`src/rtl/serial_complementer_pkg.sv`:
```
// Shared constants and types for the bit-serial complement unit.
package serial_complementer_pkg;

    localparam int unsigned DEFAULT_WIDTH = 6;

    localparam logic MODE_C1 = 1'b0;
    localparam logic MODE_C2 = 1'b1;

    // 2'd3 is unused; the FSM sends it back to IDLE.
    typedef enum logic [1:0] {
        IDLE  = 2'd0,
        SHIFT = 2'd1,
        DONE  = 2'd2
    } state_e;

endpackage

```
`src/rtl/serial_complementer_if.sv`:
```
// Operand/result handshake bundle of the serial complement unit.
interface serial_complementer_if
    import serial_complementer_pkg::*;
#(
    parameter int unsigned WIDTH = DEFAULT_WIDTH
) ();

    logic             in_valid;
    logic             in_ready;
    logic             mode;
    logic [WIDTH-1:0] a;
    logic             out_valid;
    logic             out_ready;
    logic [WIDTH-1:0] result;
    logic             overflow;
    logic             zero;
    logic             busy;

    // Producer/consumer side: supplies operands and accepts results.
    modport master (
        output in_valid, mode, a, out_ready,
        input  in_ready, out_valid, result, overflow, zero, busy
    );

    // Complement unit side.
    modport slave (
        input  in_valid, mode, a, out_ready,
        output in_ready, out_valid, result, overflow, zero, busy
    );

endinterface

```
`src/rtl/serial_complementer_bit_cell.sv`:
```
// One-bit complement cell: ones' inverts always, two's copies until the first 1.
module comp_bit_cell
    import serial_complementer_pkg::*;
(
    input  logic b,
    input  logic found,
    input  logic mode,
    output logic o,
    output logic found_nxt
);

    logic invert;

    assign invert    = (mode == MODE_C1) | found;
    assign o         = b ^ invert;
    assign found_nxt = found | b;

endmodule

```
`src/rtl/serial_complementer.sv`:
```
// Bit-serial ones'/two's complement unit, LSB first, one bit per cycle.
module serial_complementer
    import serial_complementer_pkg::*;
#(
    parameter int unsigned WIDTH = DEFAULT_WIDTH
)
(
    input  logic                  clk,
    input  logic                  reset,
    serial_complementer_if.slave  bus
);

    localparam int unsigned CNT_W = $clog2(WIDTH + 1);

    state_e             state_q, state_d;
    logic [CNT_W-1:0]   cnt_q, cnt_d;
    logic               found_q, found_d;
    logic               mode_q, mode_d;
    logic [WIDTH-1:0]   src_sr_q, src_sr_d;
    logic [WIDTH-1:0]   result_q, result_d;
    logic               ovf_pend_q, ovf_pend_d;
    logic               overflow_q, overflow_d;
    logic               zero_q, zero_d;
    logic               in_ready_q, in_ready_d;
    logic               out_valid_q, out_valid_d;
    logic               busy_q, busy_d;

    logic               cell_o;
    logic               cell_found;

    comp_bit_cell u_cell (
        .b         (src_sr_q[0]),
        .found     (found_q),
        .mode      (mode_q),
        .o         (cell_o),
        .found_nxt (cell_found)
    );

    // State, datapath and handshake registers.
    always_ff @(posedge clk or posedge reset) begin
        if (reset) begin
            state_q     <= IDLE;
            cnt_q       <= '0;
            found_q     <= 1'b0;
            mode_q      <= MODE_C1;
            src_sr_q    <= '0;
            result_q    <= '0;
            ovf_pend_q  <= 1'b0;
            overflow_q  <= 1'b0;
            zero_q      <= 1'b0;
            in_ready_q  <= 1'b1;
            out_valid_q <= 1'b0;
            busy_q      <= 1'b0;
        end else begin
            state_q     <= state_d;
            cnt_q       <= cnt_d;
            found_q     <= found_d;
            mode_q      <= mode_d;
            src_sr_q    <= src_sr_d;
            result_q    <= result_d;
            ovf_pend_q  <= ovf_pend_d;
            overflow_q  <= overflow_d;
            zero_q      <= zero_d;
            in_ready_q  <= in_ready_d;
            out_valid_q <= out_valid_d;
            busy_q      <= busy_d;
        end
    end

    // Next-state, serial datapath and flag capture; status outputs decode the next state.
    always_comb begin
        state_d    = state_q;
        cnt_d      = cnt_q;
        found_d    = found_q;
        mode_d     = mode_q;
        src_sr_d   = src_sr_q;
        result_d   = result_q;
        ovf_pend_d = ovf_pend_q;
        overflow_d = overflow_q;
        zero_d     = zero_q;

        case (state_q)
            IDLE: begin
                if (bus.in_valid && in_ready_q) begin
                    src_sr_d   = bus.a;
                    mode_d     = bus.mode;
                    cnt_d      = '0;
                    found_d    = 1'b0;
                    // Most-negative operand has no positive counterpart in C2.
                    ovf_pend_d = (bus.mode == MODE_C2) & bus.a[WIDTH-1]
                                 & ~|bus.a[WIDTH-2:0];
                    state_d    = SHIFT;
                end
            end
            SHIFT: begin
                result_d = {cell_o, result_q[WIDTH-1:1]};
                src_sr_d = src_sr_q >> 1;
                found_d  = cell_found;
                cnt_d    = cnt_q + CNT_W'(1);
                if (cnt_q == CNT_W'(WIDTH - 1)) begin
                    overflow_d = ovf_pend_q;
                    zero_d     = ~|result_d;
                    state_d    = DONE;
                end
            end
            DONE: begin
                if (bus.out_ready) begin
                    state_d = IDLE;
                end
            end
            default: begin
                state_d = IDLE;
            end
        endcase

        in_ready_d  = (state_d == IDLE);
        out_valid_d = (state_d == DONE);
        busy_d      = (state_d == SHIFT) || (state_d == DONE);
    end

    assign bus.in_ready  = in_ready_q;
    assign bus.out_valid = out_valid_q;
    assign bus.busy      = busy_q;
    assign bus.result    = result_q;
    assign bus.overflow  = overflow_q;
    assign bus.zero      = zero_q;

endmodule

```
`src/flat_wrapper.sv`:
```
// flat-port wrapper written by rule: the top's interface ports become plain ports
module serial_complementer_flat import serial_complementer_pkg::*;
#(
    parameter int unsigned WIDTH = DEFAULT_WIDTH
)
  (clk, reset, bus_in_valid, bus_mode, bus_a, bus_out_ready, bus_in_ready, bus_out_valid, bus_result, bus_overflow, bus_zero, bus_busy);
  serial_complementer_if #(.WIDTH(WIDTH)) bus_i ();
  input  logic clk;
  input  logic reset;
  input wire logic [$bits(bus_i.in_valid)-1:0] bus_in_valid;
  input wire logic [$bits(bus_i.mode)-1:0] bus_mode;
  input wire logic [$bits(bus_i.a)-1:0] bus_a;
  input wire logic [$bits(bus_i.out_ready)-1:0] bus_out_ready;
  output wire logic [$bits(bus_i.in_ready)-1:0] bus_in_ready;
  output wire logic [$bits(bus_i.out_valid)-1:0] bus_out_valid;
  output wire logic [$bits(bus_i.result)-1:0] bus_result;
  output wire logic [$bits(bus_i.overflow)-1:0] bus_overflow;
  output wire logic [$bits(bus_i.zero)-1:0] bus_zero;
  output wire logic [$bits(bus_i.busy)-1:0] bus_busy;
  assign bus_i.in_valid = bus_in_valid;
  assign bus_i.mode = bus_mode;
  assign bus_i.a = bus_a;
  assign bus_i.out_ready = bus_out_ready;
  assign bus_in_ready = bus_i.in_ready;
  assign bus_out_valid = bus_i.out_valid;
  assign bus_result = bus_i.result;
  assign bus_overflow = bus_i.overflow;
  assign bus_zero = bus_i.zero;
  assign bus_busy = bus_i.busy;
  serial_complementer #(.WIDTH(WIDTH)) u_core (.clk(clk), .reset(reset), .bus(bus_i));
endmodule
```
`config.mk`:
```
export PLATFORM = ihp-sg13g2
export DESIGN_NAME = serial_complementer_flat
export DESIGN_NICKNAME = d
export VERILOG_FILES = /design/src/rtl/serial_complementer_pkg.sv /design/src/rtl/serial_complementer_if.sv /design/src/rtl/serial_complementer_bit_cell.sv /design/src/rtl/serial_complementer.sv /design/src/flat_wrapper.sv
export SDC_FILE = /design/constraint.sdc
export NUM_CORES = 1
export LEC_CHECK = 0
export BUFFER_PORTS_ARGS = -buffer_cell sg13g2_buf_1
export CAP_MARGIN = 20
export CORE_AREA = 18 18 81 84
export CTS_CLUSTER_DIAMETER = 50
export DETAILED_ROUTE_END_ITERATION = 12
export DIE_AREA = 0 0 99 102
export PLACE_DENSITY = 0.85
export SLEW_MARGIN = 20
export SYNTH_ARGS = -nofsm -noshare
export SYNTH_HDL_FRONTEND = slang
export SYNTH_SLANG_ARGS = --single-unit
export TNS_END_PERCENT = 30
```
`constraint.sdc`:
```
create_clock -name clk -period 1.05 [get_ports clk]
set_input_delay 0.315 -clock clk [delete_from_list [all_inputs] [get_ports clk]]
set_output_delay 0.315 -clock clk [all_outputs]
set_load 0.03 [all_outputs]
```
==> run metrics, run 1 <==
critical path, cell by cell buf_1; Post-synth top cells dfrbpq_1 (24), nor2_1 (18), mux2_1 (8), inv_1 (6), nor3_2 (5); DR vias 757; Antenna Nets Post-Route 0; htree depth 2; Total Power 3.29 mW; post-CTS setup buffers 0; CP Launch Type register; DRC 0; Post-Synthesis Cell Area 1940 um^2; Cell Pwr Density 1510 nW/um^2; Slew HR 0.900; CP max stage delay 250 ps; max-slew violation count 0; largest net degree at the start of global routing 9; fin crit share 0.892; CP max stage cell dfrbpq_2; Syn. warnings 1; Critical Path End Type primary output; max-fanout violation count 0; Worst-path clk slew 60 ps; Die ar. 10100 um^2; die height 102 um; Final TNS setup 0 ps; clk_skew 5.01 ps; routability cong. 0.521; # rows 17; Final WS setup 113 ps; routed wire length 3060 um; gr usage total 0.0475; dominant cell type by area after synthesis dfrbpq_1; share of cells above drive strength 1 0.183; delay-heaviest family, CP flip-flops; DR iter-0 viols 77; Metal2 usage 0.116; top cell type's share of synthesized area 0.607; Post-DP HPWL 2450 um; syn_nets 106; # port buffers 21; WP buf/inv 1; outcome completed; number of iterations in the first detailed-routing pass 4; register area share after synthesis 0.607; synthesized area per cell 20.4 um^2; CTS max path bufs 2; number of clock sinks 24; Final setup viols 0; Critical Path AT 620 ps; Max-Cap Viols 0; Final Net Count 139; unrepaired setup endpoints after global routing false; # diodes 0; HP Class in -> reg; Tap Count 0; Boundary Pins 22; Skew-Pair Late Insertion Delay 200 ps; initial antenna violation count 0; fmax 1.07 GHz; Hold Path Cell Cnt 3; number of distinct library cells after synthesis 26; GR Util Metal3 0.0777; CTS tree done; Req. time, crit path 730 ps; busiest layer in global routing Metal2; crit path kind reg -> out; vias per cell 6.01; Worst VDD drop 0.00590 V; Worst Reg2Reg Path Length in Cells 5; slew at the pin closest to its max-slew limit 251 ps; register bit total from synthesis 24; synth top area cells dfrbpq_1 (61%), mux2_1 (7.5%), nor2_1 (6.7%); Initial Util 0.483; routing usage on Metal4 0; Place WS 43.5 ps; final hold vios 0; CTS root buf buf_2; Leak 125 nW; Crit Path Max Fanout 6; most common flop cell mapped by yosys dfrbpq_1; grt total ovfl 0; Routed WL per cell 24.3 um; vias in the first global route 838; synth-to-layout area growth 13.0%; final worst path period need 937 ps; first-pass GRT wire length 5140 um; Mapped Cells 95; CTS buffer count 5; Die X 99 um; core area 4010 um^2; most common cell in the netlist dfrbpq_1; Finished Core Util 0.546; Worst path depth 1
## power breakdown
group	switching [mW]	total, mW	internal, mW
clock	0.177	0.272	0.0952
combinational	0.558	1.05	0.490
sequential	0.182	1.97	1.79
## cells in the final DEF (no fill, tap or decap), drive strengths merged, types with 3 or more instances in the layout
cell,n
o21ai,3
mux2,9
or2,3
inv,7
nor3,7
a21oi,3
nor2,20
dfrbpq,24
buf,33
nand4,3
## what timing repair did
item,in CTS,in global routing
hold buffers,0,0
endpoints found under the setup margin,0,1
resized for setup,0,1
## final cells by class
| type | count | area, um^2 |
|---|---|---|
| clock buffers | 5 | 45.4 |
| repair buffers | 28 | 238 |
| inverters | 7 | 39.9 |
| fillers | 222 | 1820 |
| multi-input cells | 62 | 688 |
| flip-flops and latches | 24 | 1180 |
## worst paths after layout
path | end | start | slack, ps
max reg2reg | u_core.cnt_q[1] | u_core.state_q[0] | 170
min reg2reg | u_core.found_q | u_core.found_q | 300
min | u_core.ovf_pend_q | bus_mode | 290
max | bus_out_valid | u_core.bus.out_valid | 110
max in group asynchronous | u_core.mode_q | reset | 350
min in group asynchronous | u_core.found_q | reset | 520
## metrics by stage
step | hold WS, ps | area, um^2 | cells
2_1_floorplan | 262 | 1940 | 95
3_3_place_gp | 273 | 2140 | 121
3_5_place_dp | 277 | 2140 | 121
4_1_cts | 283 | 2190 | 126
5_1_grt | 284 | 2190 | 126
6_report | 287 | 2190 | 126
## cell families (layout without fill, tap and decap cells)
kind of cell           count (synthesis)  count (layout)  synth area share
multiplexers                           9               9            0.0853
AO/OA/AOI/OAI                          6               6            0.0309
XOR/XNOR                               2               2            0.0150
flip-flops                            24              24             0.607
buffers and inverters                  9              40            0.0375
AND/OR/NAND/NOR                       45              45             0.224
## layer usage
| layer | vias to the layer above | wire [um] |
|---|---|---|
| Metal2 | 344 | 1620 |
| Metal5 | - | 0 |
| Metal4 | 0 | 30 |
| Metal3 | 11 | 1410 |
| Metal1 | 402 | - |
No activity file was read; power rests on OpenSTA's default activity.
==> run 2, diff against run 1 <==
ABC_AREA = 1   (was not set)
PLACE_DENSITY = 0.87   (was 0.85)
==> run metrics, run 2 <==
CP Launch Type register; die height 102 um (unchanged); Worst-path clk slew 70 ps (about the same); Die X 99 um (unchanged); Metal3 routed WL 1400 um (-1.3%); synth-to-layout area growth 11.7%; Final Net Count 162 (+17%); core area 4010 um^2 (unchanged); number of distinct library cells after synthesis 19 (-27%); largest net degree at the start of global routing 9 (unchanged); final hold vios 0 (unchanged); CTS max path bufs 2 (unchanged); Skew-Pair Late Insertion Delay 210 ps (about the same); Antenna Nets Post-Route 0 (unchanged); gr usage total 0.0501 (+0.00261); delay-heaviest family, CP flip-flops; cell area after layout 2270 um^2 (+3.8%); share of cells above drive strength 1 0.154 (-0.0282); max-fanout violation count 0 (unchanged); # rows 17 (unchanged); grt total ovfl 0 (unchanged); register area share after synthesis 0.578 (-0.0293); Cell Pwr Density 1540 nW/um^2 (+2.4%); routability cong. 0.479 (-8.0%); CTS tree done; Critical Path End Type primary output; Filler cells 222 (unchanged); max-slew violation count 0 (unchanged); Syn. warnings 1 (unchanged); final worst path period need 952 ps (+15.5 ps); Final TNS setup 0 ps (unchanged); Initial Util 0.507 (+0.0244); FF+latch area 1180 um^2 (-0.15%); Post-Synthesis Cell Area 2030 um^2 (+5.1%); Req. time, crit path 730 ps (about the same); most common cell in the netlist dfrbpq_1; worst hold slack 282 ps (-5.05 ps); Post-synth top cells dfrbpq_1 (24), nand2_1 (20), inv_1 (13), a21oi_1 (10), nor2_1 (10); critical path, cell by cell buf_1; most common flop cell mapped by yosys dfrbpq_1; initial antenna violation count 0 (unchanged); DR vias 860 (+14%); area of the multi-input gates 711 um^2 (+3.4%); Metal4 wire len 71 um (+140%); Leak 119 nW (-4.3%); htree depth 2 (unchanged); top cell type's share of synthesized area 0.578 (-0.0293); Critical Path AT 640 ps (+20 ps); # port buffers 21 (unchanged); number of clock sinks 24 (unchanged); Worst VDD drop 0.00679 V (+15%); first-pass GRT wire length 5410 um (+5.3%); DRC 0 (unchanged); # diodes 0 (unchanged); Post-DP HPWL 2620 um (+7.1%); vias in the first global route 888 (+6.0%); slew at the pin closest to its max-slew limit 166 ps (-85.1 ps); Die ar. 10100 um^2 (unchanged); unrepaired setup endpoints after global routing false; most frequent cells in the layout buf_1 (24), dfrbpq_1 (24), nand2_1 (20), inv_1 (13); dominant cell type by area after synthesis dfrbpq_1; Final setup viols 0 (unchanged); fin crit share 0.907 (+0.0147); fmax 1.05 GHz (-1.6%); CP max stage delay 250 ps (about the same); CTS hold repair buffers 0 (unchanged); CTS buffer count 5 (unchanged); wl on Metal2 1810 um (+12%); routed wire length 3280 um (+6.9%); Routed WL per cell 22.0 um (-9.6%); clk_skew 7.57 ps (+2.56 ps); CTS resizes 0 (unchanged); Tap Count 0 (unchanged); HP Class in -> reg; Place WS 102 ps (+58.1 ps); Placed Area 2230 um^2 (+4.0%); number of iterations in the first detailed-routing pass 4 (unchanged); Mapped Cells 118 (+24%); syn_nets 129 (+22%); outcome completed; register bit total from synthesis 24 (unchanged); DR iter-0 viols 50 (-35%); Max-Cap Viols 0 (unchanged); post-CTS setup buffers 0 (unchanged); synthesized area per cell 17.2 um^2 (-15%); Boundary Pins 22 (unchanged); Final WS setup 97.9 ps (-15.5 ps); Crit Path Max Fanout 4 (-2); WP buf/inv 1 (unchanged); synth top area cells dfrbpq_1 (58%), nand2_1 (7.1%), a21oi_1 (4.5%); CTS root buf buf_2; crit path kind reg -> out; CP max stage cell dfrbpq_1; Slew HR 0.934 (+0.0339); vias per cell 5.77 (-3.9%)
run 2: cell count changes after synthesis, moves of 3 or more:
cell / delta
nand3_1: +6
nor2_1: -8
a21oi_2: +4
inv_1: +7
nor3_2: -5
nand2_1: +18
mux2_1: -5
or2_1: -3
nor2b_1: +3
a21oi_1: +8
run 2: cell type report:
class | instances | area share
sequential | 24 | 0.518
clock buffer | 5 | 0.0200
timing repair buffer | 28 | 0.105
inverter | 16 | 0.0439
multi-input combinational | 76 | 0.313
run 2: worst min-delay path: cells and delay by family:
kind / cells / cell delay [ps]
simple gates: 1 / 40
buf+inv: 1 / 60
compound gates: 1 / 40
run 2: per-layer routing:
layer | GRT usage | vias up | share of wire
Metal5 | 0 | - | 0
Metal4 | 0 | 0 | 0.022
Metal3 | 0.0728 | 13 | 0.43
Metal2 | 0.134 | 389 | 0.55
Metal1 | - | 458 | -
run 2: worst paths after layout:
kind | startpoint | slack (ps) | depth (start not counted) | endpoint
setup / recovery | u_core.bus.out_valid | 100 | 1 | bus_out_valid
hold / removal | bus_a[5] | 280 | 3 | u_core.src_sr_q[5]
setup reg to reg | u_core.state_q[0] | 140 | 5 | u_core.src_sr_q[0]
hold reg to reg | u_core.found_q | 300 | 2 | u_core.found_q
max in group asynchronous | reset | 430 | 4 | u_core.bus.result[0]
min in group asynchronous | reset | 330 | 2 | u_core.mode_q
run 2: kinds of logic (layout without fill, tap and decap cells):
logic type,Yosys count,after routing,synth area share
mux,3,3,0.0268
buf+inv,18,49,0.0723
simple gates,52,52,0.213
xor+xnor,1,1,0.00714
compound gates,20,20,0.103
flops,24,24,0.578
run 2: per-stage QoR:
step           power (mW)  std cells   util
2_1_floorplan        2.96        118      -
3_3_place_gp         3.18        144  0.555
3_5_place_dp         3.26        144  0.555
4_1_cts              3.53        149  0.567
5_1_grt              3.73        149  0.567
6_report             3.50        149  0.567
run 2: power breakdown:
part	total, mW	switching, mW	internal [mW]
sequential	2.02	0.201	1.82
combinational	1.21	0.743	0.464
clock	0.275	0.179	0.0952
==> run 3, diff against run 2 <==
CORE_AREA = 20 20 83 86   (was 18 18 81 84)
DIE_AREA = 0 0 103 106   (was 0 0 99 102)
==> run metrics, run 3 (synthesis gave the netlist of run 2 again) <==
HP Class in -> reg; Final TNS setup 0 ps (unchanged); CP startpoint u_core.bus.out_valid; outcome completed; grt total ovfl 0 (unchanged); htree depth 2 (unchanged); core area 3770 um^2 (-5.9%); number of clock sinks 24 (unchanged); switching part of the total 0.316 (-0.00476); Worst setup endpoint bus_out_valid; Metal4 wire len 19 um (-73%); delay-heaviest family, CP flip-flops; routability cong. 0.513 (+7.2%); Worst Reg2Reg Path Length in Cells 6 (+1); crit path kind reg -> out; Initial Util 0.539 (+0.0317); Slew HR 0.920 (-0.0138); # diodes 0 (unchanged); CP Launch Type register; wl on Metal2 1640 um (-9.1%); Seq pwr share 0.576 (about the same); Boundary Pins 22 (unchanged); slew at the pin closest to its max-slew limit 200 ps (+34.5 ps); number of iterations in the first detailed-routing pass 4 (unchanged); WP buf/inv 1 (unchanged); CTS root buf buf_2; die height 106 um (+3.9%); DR vias 809 (-5.9%); share of cells above drive strength 1 0.149 (-0.00571); CTS resizes 0 (unchanged); routed wire length 3090 um (-5.6%); unrepaired setup endpoints after global routing false; Comb power frac 0.346 (about the same); Die ar. 10900 um^2 (+8.1%); DRC 0 (unchanged); max-slew violation count 0 (unchanged); most frequent cells in the layout buf_1 (24), dfrbpq_1 (24), nand2_1 (20), inv_1 (13); Critical Path End Type primary output; Tap Count 0 (unchanged); Worst-path clk slew 60 ps (about the same); largest net degree at the start of global routing 9 (unchanged); Skew-Pair Late Insertion Delay 200 ps (about the same); r2r startpoint u_core.bus.out_valid; Worst VDD drop 0.00590 V (-13%); max-fanout violation count 0 (unchanged); initial antenna violation count 0 (unchanged); flop-to-flop setup slack 180 ps (+40 ps); Max-Cap Viols 0 (unchanged); gr usage total 0.0450 (-0.00508); Worst path depth 1 (unchanged); # port buffers 21 (unchanged); Critical Path AT 630 ps (about the same); vias in the first global route 879 (-1.0%); Leak 104 nW (-13%); top layer in use Metal4; Total Power 3.47 mW (-0.80%); CTS hold repair buffers 0 (unchanged); Int Pwr 2.37 mW (-0.10%); Crit Path Max Fanout 4 (unchanged); synth-to-layout area growth 10.8%; clk_skew 4.62 ps (-2.95 ps); net switching power 1.10 mW (-2.3%); DR iter-0 viols 32 (-36%); fin crit share 0.903 (-0.00425); # rows 16 (-1); fmax 1.06 GHz (+0.47%); Die X 103 um (+4.0%); post-CTS setup buffers 0 (unchanged); Final Net Count 161 (-0.62%); Metal3 routed WL 1430 um (+2.4%); Clk network pwr share 0.077 (-0.002); Cell Pwr Density 1540 nW/um^2 (about the same); Hold Path Cell Cnt 3 (unchanged); Req. time, crit path 730 ps (about the same); Final setup viols 0 (unchanged); vias per cell 5.47 (-5.3%); CP max stage delay 250 ps (about the same); critical path, cell by cell buf_1; Routed WL per cell 20.9 um (-4.9%); Antenna Nets Post-Route 0 (unchanged); final hold vios 0 (unchanged); CTS buffer count 5 (unchanged); first-pass GRT wire length 5250 um (-3.1%); CP max stage cell dfrbpq_1; Post-DP HPWL 2480 um (-5.4%); final worst path period need 948 ps (-4.46 ps); CTS max path bufs 2 (unchanged); FF-to-FF End u_core.src_sr_q[4]; CTS tree done
run 3: how the worst min path moves through the flow:
stage,slack [ps],end,start
CTS,270,u_core.src_sr_q[5],bus_a[5]
global route,260,u_core.src_sr_q[5],bus_a[5]
global placement,280,u_core.found_q,u_core.found_q
finish,280,u_core.src_sr_q[5],bus_a[5]
floorplan,260,u_core.found_q,u_core.found_q
detailed placement,270,u_core.found_q,u_core.found_q
run 3: tightest hold or removal path, cell delays in order:
cell	delay [ps]
buf_1	60
nand2_1	40
o21ai_1	40
run 3: power groups by stage:
stage               Clock (mW)  Combinational, mW  Sequential, mW
floorplan                    0              0.835            2.13
global placement             0               1.16            2.01
detailed placement           0               1.21            2.02
CTS                      0.281               1.21            2.00
global route             0.318               1.34            2.04
finish                   0.269               1.20            2.00
run 3: area by class of cell:
type	count	area, um^2
fillers	210	1520
inverters	16	99.8
multi-input cells	76	711
flip-flops and latches	24	1180
repair buffers	27	221
clock buffers	5	45.4
run 3: per-stage QoR:
step / hold slack, ps / util / worst slack, ps / cell area, um^2 / instances
after global placement: 277 / 0.585 / 120 / 2210 / 143
after CTS: 270 / 0.597 / 82.8 / 2250 / 148
after detailed placement: 275 / 0.585 / 91.6 / 2210 / 143
after global routing: 265 / 0.597 / 45.1 / 2250 / 148
final: 281 / 0.597 / 102 / 2250 / 148
after floorplan: 262 / - / 118 / 2030 / 118
run 3: routing by layer:
layer	track usage	up-vias
Metal1	-	460
Metal3	0.0708	8
Metal5	0	-
Metal4	0	0
Metal2	0.116	341
